File: src/rtl/vector_issue_controller_pkg.sv
// vector_issue_controller_pkg: VNOP encoding, field positions and register-use decode for the vector issue path.
package vector_issue_controller_pkg;
  localparam logic [31:0] VNOP_INSTR = 32'h0000_0013;
  localparam logic [6:0] OP_V = 7'b1010111;
  localparam logic [6:0] OP_VL = 7'b0000111;
  localparam logic [6:0] OP_VS = 7'b0100111;
  typedef struct packed {
    logic rd_vs1;
    logic rd_vs2;
    logic rd_vd;
    logic wr_vd;
  } reg_use_t;
  function automatic logic [4:0] f_vd(input logic [31:0] i);
    return i[11:7];
  endfunction
  function automatic logic [4:0] f_vs1(input logic [31:0] i);
    return i[19:15];
  endfunction
  function automatic logic [4:0] f_vs2(input logic [31:0] i);
    return i[24:20];
  endfunction
  // OPIVV/OPFVV/OPMVV read vs1; the vmacc/vmadd family and stores also read vd/vs3
  function automatic reg_use_t decode_use(input logic [31:0] i);
    logic opv;
    reg_use_t u;
    opv = i[6:0] == OP_V && i[14:12] != 3'b111;
    u.rd_vs1 = opv && i[14:12] < 3'd3;
    u.rd_vs2 = opv;
    u.rd_vd = (opv && i[14:12] == 3'b010 && i[31:29] == 3'b101 && i[26]) || i[6:0] == OP_VS;
    u.wr_vd = opv || i[6:0] == OP_VL;
    return u;
  endfunction
endpackage

File: src/rtl/vector_scoreboard.sv
// vector_scoreboard: in-flight {valid,vd,wr} shift register for VID/VRR/VEXE with RAW hazard compare.
module vector_scoreboard
  import vector_issue_controller_pkg::*;
#(
  parameter int PIPE_SLOTS = 3
) (
  input  logic       clk_i,
  input  logic       rst_i,
  input  logic       shift_i,
  input  logic       clear_i,
  input  logic       ins_valid_i,
  input  logic [4:0] ins_vd_i,
  input  logic       ins_wr_i,
  input  logic [4:0] vs1_i,
  input  logic [4:0] vs2_i,
  input  logic [4:0] vd_i,
  input  reg_use_t   use_i,
  output logic       hazard_o,
  output logic       any_valid_o
);
  logic [PIPE_SLOTS-1:0] valid, wr;
  logic [PIPE_SLOTS-1:0][4:0] vd;
  always_ff @(posedge clk_i or posedge rst_i)
    if (rst_i) begin
      valid <= '0;
      wr <= '0;
      vd <= '0;
    end else if (clear_i) begin
      valid <= '0;
    end else if (shift_i) begin
      valid <= {valid[PIPE_SLOTS-2:0], ins_valid_i};
      wr <= {wr[PIPE_SLOTS-2:0], ins_wr_i};
      vd <= {vd[PIPE_SLOTS-2:0], ins_vd_i};
    end
  // slot 0 source matches are covered by the VWB->VEXE forward path
  always_comb begin
    hazard_o = 1'b0;
    for (int s = 0; s < PIPE_SLOTS; s++)
      if (valid[s] && wr[s])
        hazard_o |= (use_i.rd_vd && vd_i == vd[s]) ||
                    (s != 0 && ((use_i.rd_vs1 && vs1_i == vd[s]) || (use_i.rd_vs2 && vs2_i == vd[s])));
  end
  assign any_valid_o = |valid;
endmodule

File: src/rtl/vector_issue_controller.sv
// vector_issue_controller: issue FIFO, hazard-gated single issue into IF/VID, load/flush control.
// Optional VEC_ISSUE_PERF_EN adds saturating issued/bubble counters.
module vector_issue_controller
  import vector_issue_controller_pkg::*;
#(
  parameter int INSTRUCTION_LENGTH = 32,
  parameter int FIFO_DEPTH = 4,
  parameter int PIPE_SLOTS = 3
) (
  input  logic                          clk_i,
  input  logic                          rst_i,
  input  logic                          flush_i,
  input  logic                          stall_i,
  input  logic                          instr_valid_i,
  output logic                          instr_ready_o,
  input  logic [INSTRUCTION_LENGTH-1:0] instr_i,
  input  logic [2:0]                    vsew_i,
  output logic [INSTRUCTION_LENGTH-1:0] instruction_o,
  output logic [2:0]                    vsew_o,
  output logic                          load_o,
  output logic                          flush_o,
  output logic                          busy_o
`ifdef VEC_ISSUE_PERF_EN
  ,
  output logic [31:0]                   issued_cnt_o,
  output logic [31:0]                   bubble_cnt_o
`endif
);
  localparam int AW = $clog2(FIFO_DEPTH);
  logic [INSTRUCTION_LENGTH-1:0] mem_instr [FIFO_DEPTH];
  logic [2:0] mem_vsew [FIFO_DEPTH];
  logic [AW-1:0] wptr, rptr;
  logic [AW:0] count;
  logic [INSTRUCTION_LENGTH-1:0] head;
  reg_use_t head_use;
  logic head_valid, hazard, any_slot, enq, advance, issue;
  assign head = mem_instr[rptr];
  assign head_valid = count != '0;
  assign head_use = decode_use(head[31:0]);
  assign instr_ready_o = count != (AW+1)'(FIFO_DEPTH) && !flush_i;
  assign enq = instr_valid_i && instr_ready_o;
  assign flush_o = flush_i;
  assign load_o = !stall_i || flush_i;
  assign advance = !stall_i && !flush_i;
  assign issue = advance && head_valid && !hazard;
  assign instruction_o = issue ? head : INSTRUCTION_LENGTH'(VNOP_INSTR);
  assign vsew_o = issue ? mem_vsew[rptr] : 3'd0;
  assign busy_o = head_valid || any_slot;
  always_ff @(posedge clk_i)
    if (enq) begin
      mem_instr[wptr] <= instr_i;
      mem_vsew[wptr] <= vsew_i;
    end
  always_ff @(posedge clk_i or posedge rst_i)
    if (rst_i) begin
      wptr <= '0;
      rptr <= '0;
      count <= '0;
    end else if (flush_i) begin
      wptr <= '0;
      rptr <= '0;
      count <= '0;
    end else begin
      wptr <= enq ? wptr + 1'b1 : wptr;
      rptr <= issue ? rptr + 1'b1 : rptr;
      count <= count + (AW+1)'(enq) - (AW+1)'(issue);
    end
  vector_scoreboard #(.PIPE_SLOTS(PIPE_SLOTS)) u_scoreboard (
    .clk_i       (clk_i),
    .rst_i       (rst_i),
    .shift_i     (advance),
    .clear_i     (flush_i),
    .ins_valid_i (issue),
    .ins_vd_i    (f_vd(head[31:0])),
    .ins_wr_i    (head_use.wr_vd),
    .vs1_i       (f_vs1(head[31:0])),
    .vs2_i       (f_vs2(head[31:0])),
    .vd_i        (f_vd(head[31:0])),
    .use_i       (head_use),
    .hazard_o    (hazard),
    .any_valid_o (any_slot)
  );
`ifdef VEC_ISSUE_PERF_EN
  // empty-queue bubbles are not hazards and are not counted
  always_ff @(posedge clk_i or posedge rst_i)
    if (rst_i) begin
      issued_cnt_o <= '0;
      bubble_cnt_o <= '0;
    end else begin
      issued_cnt_o <= issue && issued_cnt_o != '1 ? issued_cnt_o + 1'b1 : issued_cnt_o;
      bubble_cnt_o <= advance && head_valid && hazard && bubble_cnt_o != '1 ? bubble_cnt_o + 1'b1 : bubble_cnt_o;
    end
`endif
endmodule

File: config.mk
export PLATFORM = ihp-sg13g2
export DESIGN_NAME = vector_issue_controller
export DESIGN_NICKNAME = d
export VERILOG_FILES = /design/src/rtl/vector_issue_controller_pkg.sv /design/src/rtl/vector_scoreboard.sv /design/src/rtl/vector_issue_controller.sv
export SDC_FILE = /design/constraint.sdc
export NUM_CORES = 1
export LEC_CHECK = 0
export BUFFER_PORTS_ARGS = -buffer_cell sg13g2_buf_4
export CELL_PAD_IN_SITES_DETAIL_PLACEMENT = 0
export CELL_PAD_IN_SITES_GLOBAL_PLACEMENT = 1
export CORE_ASPECT_RATIO = 0.5
export CORE_UTILIZATION = 40
export DETAILED_ROUTE_END_ITERATION = 7
export GPL_TIMING_DRIVEN = 0
export PLACE_DENSITY_LB_ADDON = 0.05
export SLEW_MARGIN = 20
export SYNTH_ARGS = -nofsm -noshare
export SYNTH_HDL_FRONTEND = slang
export SYNTH_SLANG_ARGS = --single-unit
File: constraint.sdc
create_clock -name clk_i -period 4.34 [get_ports clk_i]
set_input_delay 1.302 -clock clk_i [delete_from_list [all_inputs] [get_ports clk_i]]
set_output_delay 1.302 -clock clk_i [all_outputs]
set_load 0.005 [all_outputs]
Word level (Yosys, flattened, before mapping)
Memory sizes are Yosys's and may differ from the RTL's.
Index checks and enable logic that the tools add are counted.
{"block": "word_totals", "reg_bits": 28, "ram_bits": 140, "input_bits": 40, "out_inout_bits": 39, "word_cells": 83, "mem_count": 2}
{"name": "mem_instr", "depth": 4, "word_bits": 32, "rd": 1, "rd_clocked_by_memory_dff": 0, "wr": 1, "line": "vector_issue_controller.sv:30", "text": "logic [INSTRUCTION_LENGTH-1:0] mem_instr [FIFO_DEPTH];"}
{"name": "mem_vsew", "depth": 4, "word_bits": 3, "rd": 1, "rd_clocked_by_memory_dff": 0, "wr": 1, "line": "vector_issue_controller.sv:31", "text": "logic [2:0] mem_vsew [FIFO_DEPTH];"}
{"block": "classes", "n_addsub": 4, "order_cmp": 1, "eq_ne": 14, "muxes": 14, "n_bitwise": 3, "reduce_logical": 37}
{"cell": "equality test 5 bit", "count": 7}
{"cell": "2-to-1 mux 32 bit", "count": 1}
{"cell": "logical AND 1 bit", "count": 20}
{"cell": "2-to-1 mux 3 bit", "count": 4}
{"cell": "logical OR 1 bit", "count": 8}
{"cell": "2-to-1 mux 2 bit", "count": 4}
{"cell": "equality test 7 x 3 -> 1 bit, second input constant", "count": 1}
{"cell": "equality test 7 x 6 -> 1 bit, second input constant", "count": 1}
{"cell": "equality test 7 bit, second input constant", "count": 1}
{"cell": "!= test 3 bit, second input constant", "count": 2}
{"cell": "nonzero test 2 bit", "count": 3}
{"cell": "2-to-1 mux 1 bit", "count": 5}
{"cell": "adder 2 x 1 -> 2 bit, second input constant", "count": 2}
{"cell": "adder 3 x 1 -> 3 bit", "count": 1}
{"cell": "equality test 3 x 2 -> 1 bit, second input constant", "count": 1}
{"cell": "equality test 3 bit, second input constant", "count": 1}
{"cell": "zero test 1 bit", "count": 3}
{"cell": "less-than comparator 3 x 2 -> 1 bit, second input constant", "count": 1}
{"cell": "nonzero test 3 bit", "count": 1}
{"cell": "OR reduction 3 bit", "count": 1}
{"cell": "subtractor 3 x 1 -> 3 bit", "count": 1}
{"cell": "bitwise OR 1 bit", "count": 2}
{"cell": "AND reduction 2 bit", "count": 1}
{"cell": "inverter 1 bit", "count": 1}

Longest topological paths before layout
Gate-level depths: netlist of run 1.
An unclocked memory read counts as a cell.
{"block": "logic_depth", "depth_word": 17, "mapped_depth": 12, "ltp_nobuf": 8}

Modules after synthesis
Synthesis of run 1 repeated with hierarchy kept, for this count alone.
{"block": "hier_totals", "hier_cells": 559, "hier_area_um2": 14852.5}
{"module": "vector_issue_controller", "instances": 1, "cells_per_inst": 452, "area_per_inst_um2": 12571.9, "seq_area_each_um2": 7201.4}
{"module": "vector_scoreboard", "instances": 1, "cells_per_inst": 107, "area_per_inst_um2": 2280.6, "seq_area_each_um2": 1028.8}

Worst setup path before layout of run 1
No wires, ideal clock.
{"block": "synth_path", "kind": "input to output", "from": "in flush_i", "to": "out instruction_o[10]", "arrival_ps": 2089, "t_required_ps": 3038, "slack_ps": 949, "stages": 7, "path_buffers": 3, "path_cell_list": "buf_1 -> nor2_1 -> nand4_1 -> nor3_1 -> buf_4 -> buf_2 -> and2_1"}
{"block": "synth_via", "elab_chain_cells": 5}
{"element": "start, declared", "line": "vector_issue_controller.sv:12", "text": "input logic flush_i,"}
{"element": "zero test 1 bit", "line": "vector_issue_controller.sv:44", "text": "assign advance = !stall_i && !flush_i;"}
{"element": "logical AND 1 bit", "line": "vector_issue_controller.sv:44"}
{"element": "logical AND 1 bit (2 in series)", "line": "vector_issue_controller.sv:45", "text": "assign issue = advance && head_valid && !hazard;"}
{"element": "2-to-1 mux 32 bit", "line": "vector_issue_controller.sv:46", "text": "assign instruction_o = issue ? head : INSTRUCTION_LENGTH'(VNOP_INSTR);"}
{"element": "end, declared", "line": "vector_issue_controller.sv:18", "text": "output logic [INSTRUCTION_LENGTH-1:0] instruction_o,"}
Every way passes these cells.

Worst setup path in the final report of run 1
{"block": "layout_path", "from": "reg rptr[0]", "to": "out instruction_o[15]"}
{"block": "layout_via", "elab_chain_cells": 16, "elab_cells_between_ends": 39, "classes_between": "order compare (1); eq/ne (12); mux (4); bitwise (2); reduce/logical (19); memory (1)"}
{"element": "start, declared", "line": "vector_issue_controller.sv:32", "text": "logic [AW-1:0] wptr, rptr;"}
{"element": "start signal, assigned", "line": "vector_issue_controller.sv:65", "text": "rptr <= issue ? rptr + 1'b1 : rptr;"}
{"element": "memory read (4 x 32 bit) (*)"}
{"element": "equality test 7 bit / != test 3 bit (equally long branches)", "line": "vector_issue_controller_pkg.sv:26", "text": "opv = i[6:0] == OP_V && i[14:12] != 3'b111;"}
{"element": "logical AND 1 bit", "line": "vector_issue_controller_pkg.sv:26"}
{"element": "logical AND 1 bit (3 in series)", "line": "vector_issue_controller_pkg.sv:29", "text": "u.rd_vd = (opv && i[14:12] == 3'b010 && i[31:29] == 3'b101 && i[26]) || i[6:0] == OP_VS;"}
{"element": "logical OR 1 bit", "line": "vector_issue_controller_pkg.sv:29"}
{"element": "logical AND 1 bit", "line": "vector_scoreboard.sv:40", "text": "hazard_o |= (use_i.rd_vd && vd_i == vd[s]) ||"}
{"element": "2-to-1 mux 1 bit / logical OR 1 bit (equally long branches)", "line": "vector_scoreboard.sv:39, vector_scoreboard.sv:40"}
{"element": "bitwise OR 1 bit", "line": "vector_scoreboard.sv:40"}
{"element": "2-to-1 mux 1 bit", "line": "vector_scoreboard.sv:39", "text": "if (valid[s] && wr[s])"}
{"element": "bitwise OR 1 bit", "line": "vector_scoreboard.sv:40"}
{"element": "2-to-1 mux 1 bit", "line": "vector_scoreboard.sv:39"}
{"element": "zero test 1 bit", "line": "vector_issue_controller.sv:45"}
{"element": "logical AND 1 bit", "line": "vector_issue_controller.sv:45"}
{"element": "2-to-1 mux 32 bit (*)", "line": "vector_issue_controller.sv:46"}
Every way passes the cells marked *; elsewhere a longest branch is shown, timed or not.

==> results.ini, run 1 <==
[synthesis]
synth_top_cell_by_area = dfrbpq_1
ys_warn_count = 1
synth-seq-area-share_pct = 56.3
ys.flop_type = dfrbpq_1
syn_area_mm2 = 0.0146
netlist.area_leader.share_pct = 56.3
synthCells = 565
synth_common_cells = 168 x dfrbpq_1, 157 x mux2_1, 35 x mux4_1
yosys.cell_types.count = 30
avgSynthCellArea_um2 = 25.9
yosys-top-cells-area = dfrbpq_1 56%, mux2_1 19%, mux4_1 9.1%, xor2_1 3.2%, and2_1 2.1%
ys_ff_latch = 168
synth.most_common_cell = dfrbpq_1

[clocking]
cts_setup_buffers = 0
clockRootBuffer = buf_8
clock_sinks = 168
clock_latency_ns = 0.37
clk_pin_slew_worst_paths_ns = 0.03
htreeDepth = 5
cts_tree = built
cts_buffers = 49
clockBufferDepth = 3

[finish]
diodes = 0
layout.nets = 906
syn2layout_area_growth_pct = 26.9
fin_area_mm2 = 0.0186
multiInputGateArea_mm2 = 0.00586
layout-drive-gt1-share_pct = 18.1
nFillCells = 1905
register_area_mm2 = 0.00823

[sta]
timing_worst_slew_pin_value_ns = 0.336
fmax_mhz = 242
post-route-min-period_ns = 4.12
drv_fanout = 1
fin_skew_ns = 0.00545
final.period_utilization_pct = 95.0
finalHoldViolCount = 0
setup_viol = 0
slew_headroom_pct = 86.6
finalMaxSlewViolations = 0
tns_ns = 0
rsz0062_at_grt = no

[run_status]
violations = max-fanout violations
status = finished, violations left

[setup_path]
critPathMostFrequentCell = buf_4
worstPathRequired_ns = 3.04
critPathLaunchType = flip-flop
cp.arrival_ns = 2.82
critPathKind = reg -> out
slowest_stage = nor4_2
max_stage_delay_ns = 0.34
endpoint_kind = output pin
path_cells = buf_16, buf_4, buf_16, buf_2, mux4_1, nand2_1, nor4_2, nand4_1, a21oi_1, nor3_1, buf_4, buf_2, buf_1, and2_1, buf_4
reg2reg_depth = 15
critPathBufInv = 8
path_delay_family = buffers and inverters
cp_max_fo = 8
cp.depth = 15

[route]
drt_iter0_markers = 197
wl_per_cell_um = 32.5
via_count = 4894
vias_per_cell = 5.61
drtPass1Iterations = 4
wirelength_um = 28300
ant_nets = 0
drcViolationCount = 0

[power_and_ir_drop]
ir_drop_v = 0.00256
leakagePower_uw = 1.21
powerDensity_mw_per_mm2 = 285

[hold_path]
hp-class = reg -> reg
holdPathStages = 2

[placed_design]
place.gp.congestion = 0.466
port_buffers = 77
dpl.hpwl_um = 21900
placed_area_mm2 = 0.0170

[run]
cap_viol_max_count = 0

[floorplan]
dieArea_mm2 = 0.0520
die_w_um = 305
initial_core_util_pct = 41.0
num_rows = 35
die_h_um = 170
nWellTaps = 0
core_mm2 = 0.0357
ios = 79

[global_route]
antenna_found_initial = 0
grt_pass1_wl_um = 42200
track_usage_pct = 7.32
grt_max_degree = 17
grt-ovfl-total = 0
grt_pass1_vias = 5501

[tightest hold or removal path, cell delays in order, from the launching register on]
cell      delay (ns)
dfrbpq_1        0.19
nand2_1         0.04
a21oi_1         0.05
[power breakdown]
part,switching [µW],internal [µW]
Clock,518,1100
Combinational,318,484
Sequential,169,2710
[cell families after synthesis]
group                     count (synthesis)  synth area share (%)
muxes                                   192                  28.6
and+or+nand+nor                         100                  6.44
other                                     1                0.0496
DFF                                     168                  56.3
buffers and inverters                    49                  3.68
AOI/OAI and AO/OA                        16                  1.13
xor gates and xnor gates                 39                  3.87
[flip-flops by register name, indices dropped and copies added (netlist names)]
register / cells
u_scoreboard.wr: 3
u_scoreboard.vd: 15
wptr: 2
rptr: 2
mem_instr: 128
u_scoreboard.valid: 3
count: 3
mem_vsew: 12
[worst paths after layout]
check / end / from / slack (ns)
min reg2reg: u_scoreboard.valid[2]$_DFFE_PP0P_ / u_scoreboard.valid[2]$_DFFE_PP0P_ / 0.31
min in group asynchronous: count[2]$_DFF_PP0_ / rst_i / 1.39
max: instruction_o[15] / rptr[0]$_DFFE_PP0P_ / 0.22
min: u_scoreboard.valid[2]$_DFFE_PP0P_ / u_scoreboard.valid[2]$_DFFE_PP0P_ / 0.31
max reg2reg: count[0]$_DFF_PP0_ / rptr[0]$_DFFE_PP0P_ / 1.83
max in group asynchronous: u_scoreboard.valid[2]$_DFFE_PP0P_ / rst_i / 2.46
[stage by stage]
stage | setup WS (ns) | utilization, % | hold slack (ns) | power [µW] | instances
after global placement | 0.418 | 47.0 | 0.307 | 3680 | 781
after global routing | 0.0134 | 52.0 | 0.323 | 5510 | 872
after floorplan | 0.949 | - | 0.282 | 3440 | 704
after CTS | 0.00186 | 52.0 | 0.318 | 5330 | 872
final | 0.216 | 52.0 | 0.314 | 5300 | 872
after detailed placement | 0.00579 | 47.6 | 0.310 | 3700 | 815
[final cells by class]
| class | count | area share, % |
|---|---|---|
| clock inverter | 8 | 0.234 |
| sequential | 168 | 44.3 |
| timing repair buffer | 111 | 7.46 |
| tie | 140 | 5.47 |
| inverter | 8 | 0.234 |
| buffer | 41 | 2.67 |
| multi-input combinational | 347 | 31.5 |
| clock buffer | 49 | 8.10 |
[cell usage in the layout, fill, tap and decap left out, types with 3 or more instances in the layout]
master | netlist | layout
dfrbpq_1 | 168 | 168
mux2_1 | 157 | 157
tiehi | 1 | 140
buf_4 | 4 | 82
buf_1 | 20 | 45
buf_8 | 2 | 35
mux4_1 | 35 | 35
and2_1 | 34 | 34
xor2_1 | 32 | 32
buf_2 | 12 | 20
buf_16 | 3 | 19
inv_1 | 8 | 16
nor2_1 | 13 | 13
nand2_1 | 12 | 12
nor4_1 | 9 | 9
nand4_1 | 8 | 8
nand2b_1 | 8 | 8
a21oi_1 | 7 | 7
xnor2_1 | 7 | 7
nor3_1 | 4 | 4
nand3b_1 | 4 | 4
o21ai_1 | 4 | 4
nand3_1 | 3 | 3
[per-layer routing]
| metal | up-vias | global-route usage (%) | wire length [µm] | share of wire, % |
|---|---|---|---|---|
| Metal4 | 0 | 0 | 175 | 0.62 |
| Metal3 | 43 | 12.5 | 13400 | 47 |
| Metal2 | 2165 | 17.2 | 14800 | 52 |
| Metal5 | - | 0 | 0 | 0 |
| Metal1 | 2686 | - | - | - |
[repair_timing]
action	CTS	global route
gates resized for setup	4	6
hold buffers	0	0
endpoints found under the setup margin	35	28
pin swaps	0	1
Note: power is estimated with default switching activity, not from simulation.
==> inputs of run 2 (changes only) <==
- CELL_PAD_IN_SITES_DETAIL_PLACEMENT: 0 -> unset
- CELL_PAD_IN_SITES_GLOBAL_PLACEMENT: 1 -> unset
==> run 2 against run 1 <==
Combinational power rose by 0.9%. Register-to-register slack got worse by 0.05 ns. Largest cell class unchanged. Clock skew rose by 0.0021 ns. Core utilization rose by 0.076 points. Setup slack barely moved. The run still ends with max-fanout violations unresolved. Sequential cell count did not move. Power rose by 0.28%. Die area did not move.
==> results.ini, run 2 (synthesized netlist as in run 1, its figures left out) <==
[finish]
layout-drive-gt1-share_pct = 18.2  ; +0.11 points
reg_top3 = mem_instr x128, u_scoreboard.vd x15, mem_vsew x12
final_util_pct = 52.1  ; +0.076 points
largest_register_ffs = 128  ; unchanged
top_register = mem_instr
diodes = 0  ; unchanged
fin_area_mm2 = 0.0186  ; +0.15%
syn2layout_area_growth_pct = 27.1
layout.cells.non_filler = 872  ; unchanged
layout.nets = 906  ; unchanged
layout_commonest_cell = dfrbpq_1
nFillCells = 1876  ; -1.5%
final_cell_mix = 168 x dfrbpq_1, 157 x mux2_1, 140 x tiehi

[power_and_ir_drop]
leakagePower_uw = 1.22  ; +0.41%
ir_drop_v = 0.00445  ; +74%
powerDensity_mw_per_mm2 = 286  ; +0.13%

[clocking]
cts_buffers = 49  ; unchanged
cts_tree = built
clock_latency_ns = 0.37  ; about the same
clockBufferDepth = 3  ; unchanged
clockRootBuffer = buf_8
clock_sinks = 168  ; unchanged
htreeDepth = 5  ; unchanged
clk_pin_slew_worst_paths_ns = 0.03  ; about the same

[sta]
fin_skew_ns = 0.00752  ; +0.00207 ns
slew_headroom_pct = 85.2  ; -1.4 points
setup_viol = 0  ; unchanged
rsz0062_at_grt = no
drv_fanout = 1  ; unchanged
timing_worst_slew_pin_value_ns = 0.372  ; +0.0362 ns
finalHoldViolCount = 0  ; unchanged
post-route-min-period_ns = 4.12  ; +0.0000230 ns
finalMaxSlewViolations = 0  ; unchanged
final.period_utilization_pct = 95.0  ; about the same
fmax_mhz = 242  ; about the same

[floorplan]
die_w_um = 305  ; unchanged
nWellTaps = 0  ; unchanged
ios = 79  ; unchanged
die_h_um = 170  ; unchanged
num_rows = 35  ; unchanged
core_mm2 = 0.0357  ; unchanged
dieArea_mm2 = 0.0520  ; unchanged
initial_core_util_pct = 41.0  ; unchanged

[global_route]
grt_pass1_vias = 5624  ; +2.2%
grt-ovfl-total = 0  ; unchanged
track_usage_pct = 7.47  ; +0.15 points
grt_max_degree = 17  ; unchanged
antenna_found_initial = 0  ; unchanged
grt_pass1_wl_um = 43300  ; +2.6%

[placed_design]
place.gp.congestion = 0.464  ; -0.39%
placed_area_mm2 = 0.0170  ; about the same
dp.cells = 814  ; -0.12%
port_buffers = 77  ; unchanged
dpl.hpwl_um = 22000  ; +0.29%

[route]
ant_nets = 0  ; unchanged
wl_per_cell_um = 32.9  ; +1.3%
via_count = 4970  ; +1.6%
drcViolationCount = 0  ; unchanged
drtPass1Iterations = 4  ; unchanged
vias_per_cell = 5.70  ; +1.6%
wirelength_um = 28700  ; +1.3%
drt_iter0_markers = 161  ; -18%

[setup_path]
critPathMostFrequentCell = buf_4
path_cells = buf_16, buf_4, buf_16, buf_4, mux4_1, nand3b_1, nor4_1, nand2b_1, a221oi_1, nor3_1, buf_4, buf_8, buf_1, and2_1, buf_4
critPathKind = reg -> out
path_delay_family = buffers and inverters
critPathBufInv = 8  ; unchanged
worstPathRequired_ns = 3.04  ; about the same
max_stage_delay_ns = 0.27  ; -0.07 ns
cp_max_fo = 8  ; unchanged
slowest_stage = mux4_1
critPathLaunchType = flip-flop
cp.arrival_ns = 2.82  ; about the same
endpoint_kind = output pin

[run_status]
violations = max-fanout violations
status = finished, violations left

[hold_path]
hp-class = reg -> reg

[run]
cap_viol_max_count = 0  ; unchanged

[run 2: cell count changes in the layout (fill, tap and decap cells not counted)]
cell   before  now
buf_2      20   18
buf_8      35   36
buf_4      82   84
buf_1      45   44
[run 2: final timing paths]
kind	startpoint	end	slack, ns	cells past startpoint
max in group asynchronous	rst_i	u_scoreboard.vd[2]$_DFFE_PP0P_	2.38	5
max reg2reg	rptr[0]$_DFFE_PP0P_	count[0]$_DFF_PP0_	1.78	15
max	rptr[0]$_DFFE_PP0P_	instruction_o[31]	0.22	15
min	u_scoreboard.valid[2]$_DFFE_PP0P_	u_scoreboard.valid[2]$_DFFE_PP0P_	0.31	2
min in group asynchronous	rst_i	u_scoreboard.vd[4]$_DFFE_PP0P_	1.37	3
min reg2reg	u_scoreboard.valid[2]$_DFFE_PP0P_	u_scoreboard.valid[2]$_DFFE_PP0P_	0.31	2
[run 2: worst register-to-register path: cells and delay by family, from the launching register on]
kind / cells / stage delay [ns]
AOI/OAI and AO/OA: 1 / 0.22
DFF: 1 / 0.21
buffers and inverters: 7 / 0.95
and+or+nand+nor: 5 / 0.62
muxes: 1 / 0.27
xor gates and xnor gates: 1 / 0.15
[run 2: repair_timing]
item | 4_1_cts | 5_1_grt
cloned | 0 | 0
setup buffers | 1 | 0
hold buffers | 0 | 0
gates resized for setup | 8 | 4
pin swaps | 1 | 0
endpoints found under the setup margin | 35 | 27
[run 2: stage by stage]
| step | TNS [ns] | hold WS, ns | power [µW] | worst slack (ns) |
|---|---|---|---|---|
| finish | 0 | 0.310 | 5310 | 0.216 |
| global route | 0 | 0.324 | 5520 | 0.00604 |
| CTS | 0 | 0.310 | 5330 | 0.0146 |
| detailed placement | -0.775 | 0.303 | 3690 | -0.0825 |
| global placement | 0 | 0.298 | 3670 | 0.457 |
| floorplan | 0 | 0.282 | 3440 | 0.949 |
[run 2: cell type report]
class / instances / area (µm²) / share of cell area [%]
buffer: 41 / 495 / 2.66
clock inverter: 8 / 43.5 / 0.234
clock buffer: 49 / 1500 / 8.09
sequential: 168 / 8230 / 44.2
inverter: 8 / 43.5 / 0.234
multi-input combinational: 347 / 5860 / 31.5
timing repair buffer: 111 / 1410 / 7.60
tie: 140 / 1020 / 5.46
[run 2: layer usage]
metal / vias to the layer above / wire length, µm / GRT usage, %
Metal1: 2680 / - / -
Metal4: 0 / 49 / 0
Metal3: 21 / 14200 / 13.4
Metal5: - / 0 / 0
Metal2: 2269 / 14500 / 16.9
[run 2: where the power goes]
part	internal [µW]	switching [µW]
Combinational	486	323
Clock	1100	529
Sequential	2710	165
Total	4290	1020
==> inputs of run 3 (changes only) <==
- clock period: 4.34 -> 4.5 ns (I/O delays scaled with it)
==> run 3 against run 2 <==
The flow still finishes with violations (max-fanout violations). Die area unchanged. Sequential power decreased by 3%. Sequential cell count unchanged. First-iteration DRC count decreased by 1.9%. Clock-buffer cell count unchanged. Critical path depth decreased by 1. Non-clock buffer count decreased by 1.
==> results.ini, run 3 (synthesized netlist as in run 1, its figures left out) <==
[setup_path]
critPathMostFrequentCell = buf_4
cp.arrival_ns = 2.94  ; +0.12 ns
worstPathRequired_ns = 3.15  ; +0.11 ns
critPathLaunchType = flip-flop
slowest_stage = mux4_1
cp_max_fo = 8  ; unchanged
path_delay_family = buffers and inverters
endpoint_kind = output pin
critPathKind = reg -> out
path_cells = buf_16, buf_4, buf_16, buf_2, mux4_1, nor4_2, nand4_1, a21oi_1, nor3_1, buf_4, buf_8, buf_1, and2_1, buf_4
critPathBufInv = 8  ; unchanged
max_stage_delay_ns = 0.37  ; +0.10 ns

[finish]
layout_commonest_cell = dfrbpq_1
layout-drive-gt1-share_pct = 18.1  ; -0.094 points
reg_top3 = mem_instr x128, u_scoreboard.vd x15, mem_vsew x12
final_util_pct = 52.0  ; -0.097 points
layout.cells.non_filler = 871  ; -0.11%
diodes = 0  ; unchanged
final_cell_mix = 168 x dfrbpq_1, 157 x mux2_1, 140 x tiehi
largest_register_ffs = 128  ; unchanged
top_register = mem_instr
layout.nets = 905  ; -0.11%
syn2layout_area_growth_pct = 26.9

[clocking]
clockBufferDepth = 3  ; unchanged
clockRootBuffer = buf_8
htreeDepth = 5  ; unchanged
clock_sinks = 168  ; unchanged
cts_buffers = 49  ; unchanged
cts_hold_buf = 0  ; unchanged
clk_pin_slew_worst_paths_ns = 0.03  ; about the same
clock_latency_ns = 0.37  ; about the same
cts_tree = built

[sta]
final.period_utilization_pct = 95.3
fin_skew_ns = 0.00737  ; -0.000151 ns
hold_ws_ns = 0.309  ; -0.00106 ns
rsz0062_at_grt = no
tns_ns = 0  ; unchanged
post-route-min-period_ns = 4.29
setup_viol = 0  ; unchanged
final.setup.worst_slack_ns = 0.213  ; -0.00271 ns
finalHoldViolCount = 0  ; unchanged
fmax_mhz = 233
drv_fanout = 1  ; unchanged
finalMaxSlewViolations = 0  ; unchanged
timing_worst_slew_pin_value_ns = 0.374  ; +0.00221 ns
slew_headroom_pct = 85.1  ; -0.088 points

[route]
wirelength_um = 28700  ; about the same
drtPass1Iterations = 4  ; unchanged
drcViolationCount = 0  ; unchanged
via_count = 4962  ; -0.16%
ant_nets = 0  ; unchanged
wl_per_cell_um = 33.0  ; about the same
wl_metal4_um = 89  ; +82%
wl_metal3_um = 14200  ; +0.28%
wl_metal2_um = 14400  ; -0.65%
drt_iter0_markers = 158  ; -1.9%
vias_per_cell = 5.70  ; about the same

[hold_path]
hp-class = reg -> reg

[floorplan]
initial_core_util_pct = 41.0  ; unchanged
ios = 79  ; unchanged
num_rows = 35  ; unchanged
nWellTaps = 0  ; unchanged
core_mm2 = 0.0357  ; unchanged
dieArea_mm2 = 0.0520  ; unchanged
die_h_um = 170  ; unchanged
die_w_um = 305  ; unchanged

[global_route]
grt_max_degree = 17  ; unchanged
grt_pass1_wl_um = 43300  ; about the same
grt-ovfl-total = 0  ; unchanged
grt_pass1_vias = 5625  ; +0.018%
antenna_found_initial = 0  ; unchanged
track_usage_pct = 7.46  ; about the same

[placed_design]
dp.cells = 814  ; unchanged
place.gp.congestion = 0.464  ; unchanged
dpl.hpwl_um = 22000  ; unchanged
pre_cts_slack_ns = 0.0295  ; +0.112 ns
port_buffers = 77  ; unchanged

[power_and_ir_drop]
seq_power_share_pct = 54.1  ; about the same
leakagePower_uw = 1.22  ; +0.10%
ir_drop_v = 0.00429  ; -3.6%
power_switching_uw = 981  ; -3.6%
powerDensity_mw_per_mm2 = 276  ; -3.4%
power_frac_comb_pct = 15.2  ; about the same
p_int_uw = 4140  ; -3.6%
swShare_pct = 19.2  ; about the same
clkPwrFrac_pct = 30.7  ; about the same

[run]
cap_viol_max_count = 0  ; unchanged

[run_status]
violations = max-fanout violations
status = finished, violations left

## run 3: cell types whose count changed in the layout (fill, tap and decap cells not counted)
cell and delta:
buf_4 -2, buf_2 +2, buf_8 -1
## run 3: worst paths after layout
check | to | slack (ns) | from | cells past startpoint
worst max register to register | count[0]$_DFF_PP0_ | 1.83 | rptr[0]$_DFFE_PP0P_ | 14
max in group asynchronous | u_scoreboard.vd[2]$_DFFE_PP0P_ | 2.49 | rst_i | 5
worst min register to register | u_scoreboard.valid[2]$_DFFE_PP0P_ | 0.31 | u_scoreboard.valid[2]$_DFFE_PP0P_ | 2
worst max-delay path | instruction_o[31] | 0.21 | rptr[0]$_DFFE_PP0P_ | 14
worst min-delay path | u_scoreboard.valid[2]$_DFFE_PP0P_ | 0.31 | u_scoreboard.valid[2]$_DFFE_PP0P_ | 2
min in group asynchronous | u_scoreboard.vd[4]$_DFFE_PP0P_ | 1.42 | rst_i | 3
## run 3: through the flow
step | instance area (µm²) | power [µW]
final | 18600 | 5120
after global routing | 18600 | 5320
after CTS | 18600 | 5140
after detailed placement | 17000 | 3560
after global placement | 16800 | 3540
after floorplan | 15600 | 3320
## run 3: power by group through the flow
stage / clock (µW) / combinational (µW) / sequential (µW)
3_3_place_gp: 0 / 750 / 2790
4_1_cts: 1590 / 780 / 2770
2_1_floorplan: 0 / 590 / 2730
6_report: 1570 / 779 / 2770
5_1_grt: 1660 / 851 / 2810
3_5_place_dp: 0 / 771 / 2790
## run 3: worst min-delay path: stages, from the launching register on
cell      delay (ns)
dfrbpq_1        0.18
nand2_1         0.04
a21oi_1         0.05
## run 3: timing repair
| item | in CTS | in global routing |
|---|---|---|
| setup endpoints to repair | 35 | 27 |
| setup buffers | 0 | 0 |
| gates resized for setup | 6 | 4 |
## run 3: cell type report
class                           count  area (µm²)
Buffer                             41         495
Clock buffer                       49        1500
Clock inverter                      8        43.5
Fill cell                        1877       17100
Inverter                            8        43.5
Multi-Input combinational cell    347        5860
Sequential cell                   168        8230
Tie cell                          140        1020
Timing Repair Buffer              110        1380
## run 3: layer usage
metal   track usage [%]  part of all wire, %  vias to the layer above
Metal1                -                    -                     2676
Metal2             16.8                   50                     2258
Metal3             13.4                   50                       28
Metal4                0                 0.31                        0
Metal5                0                    0                        -
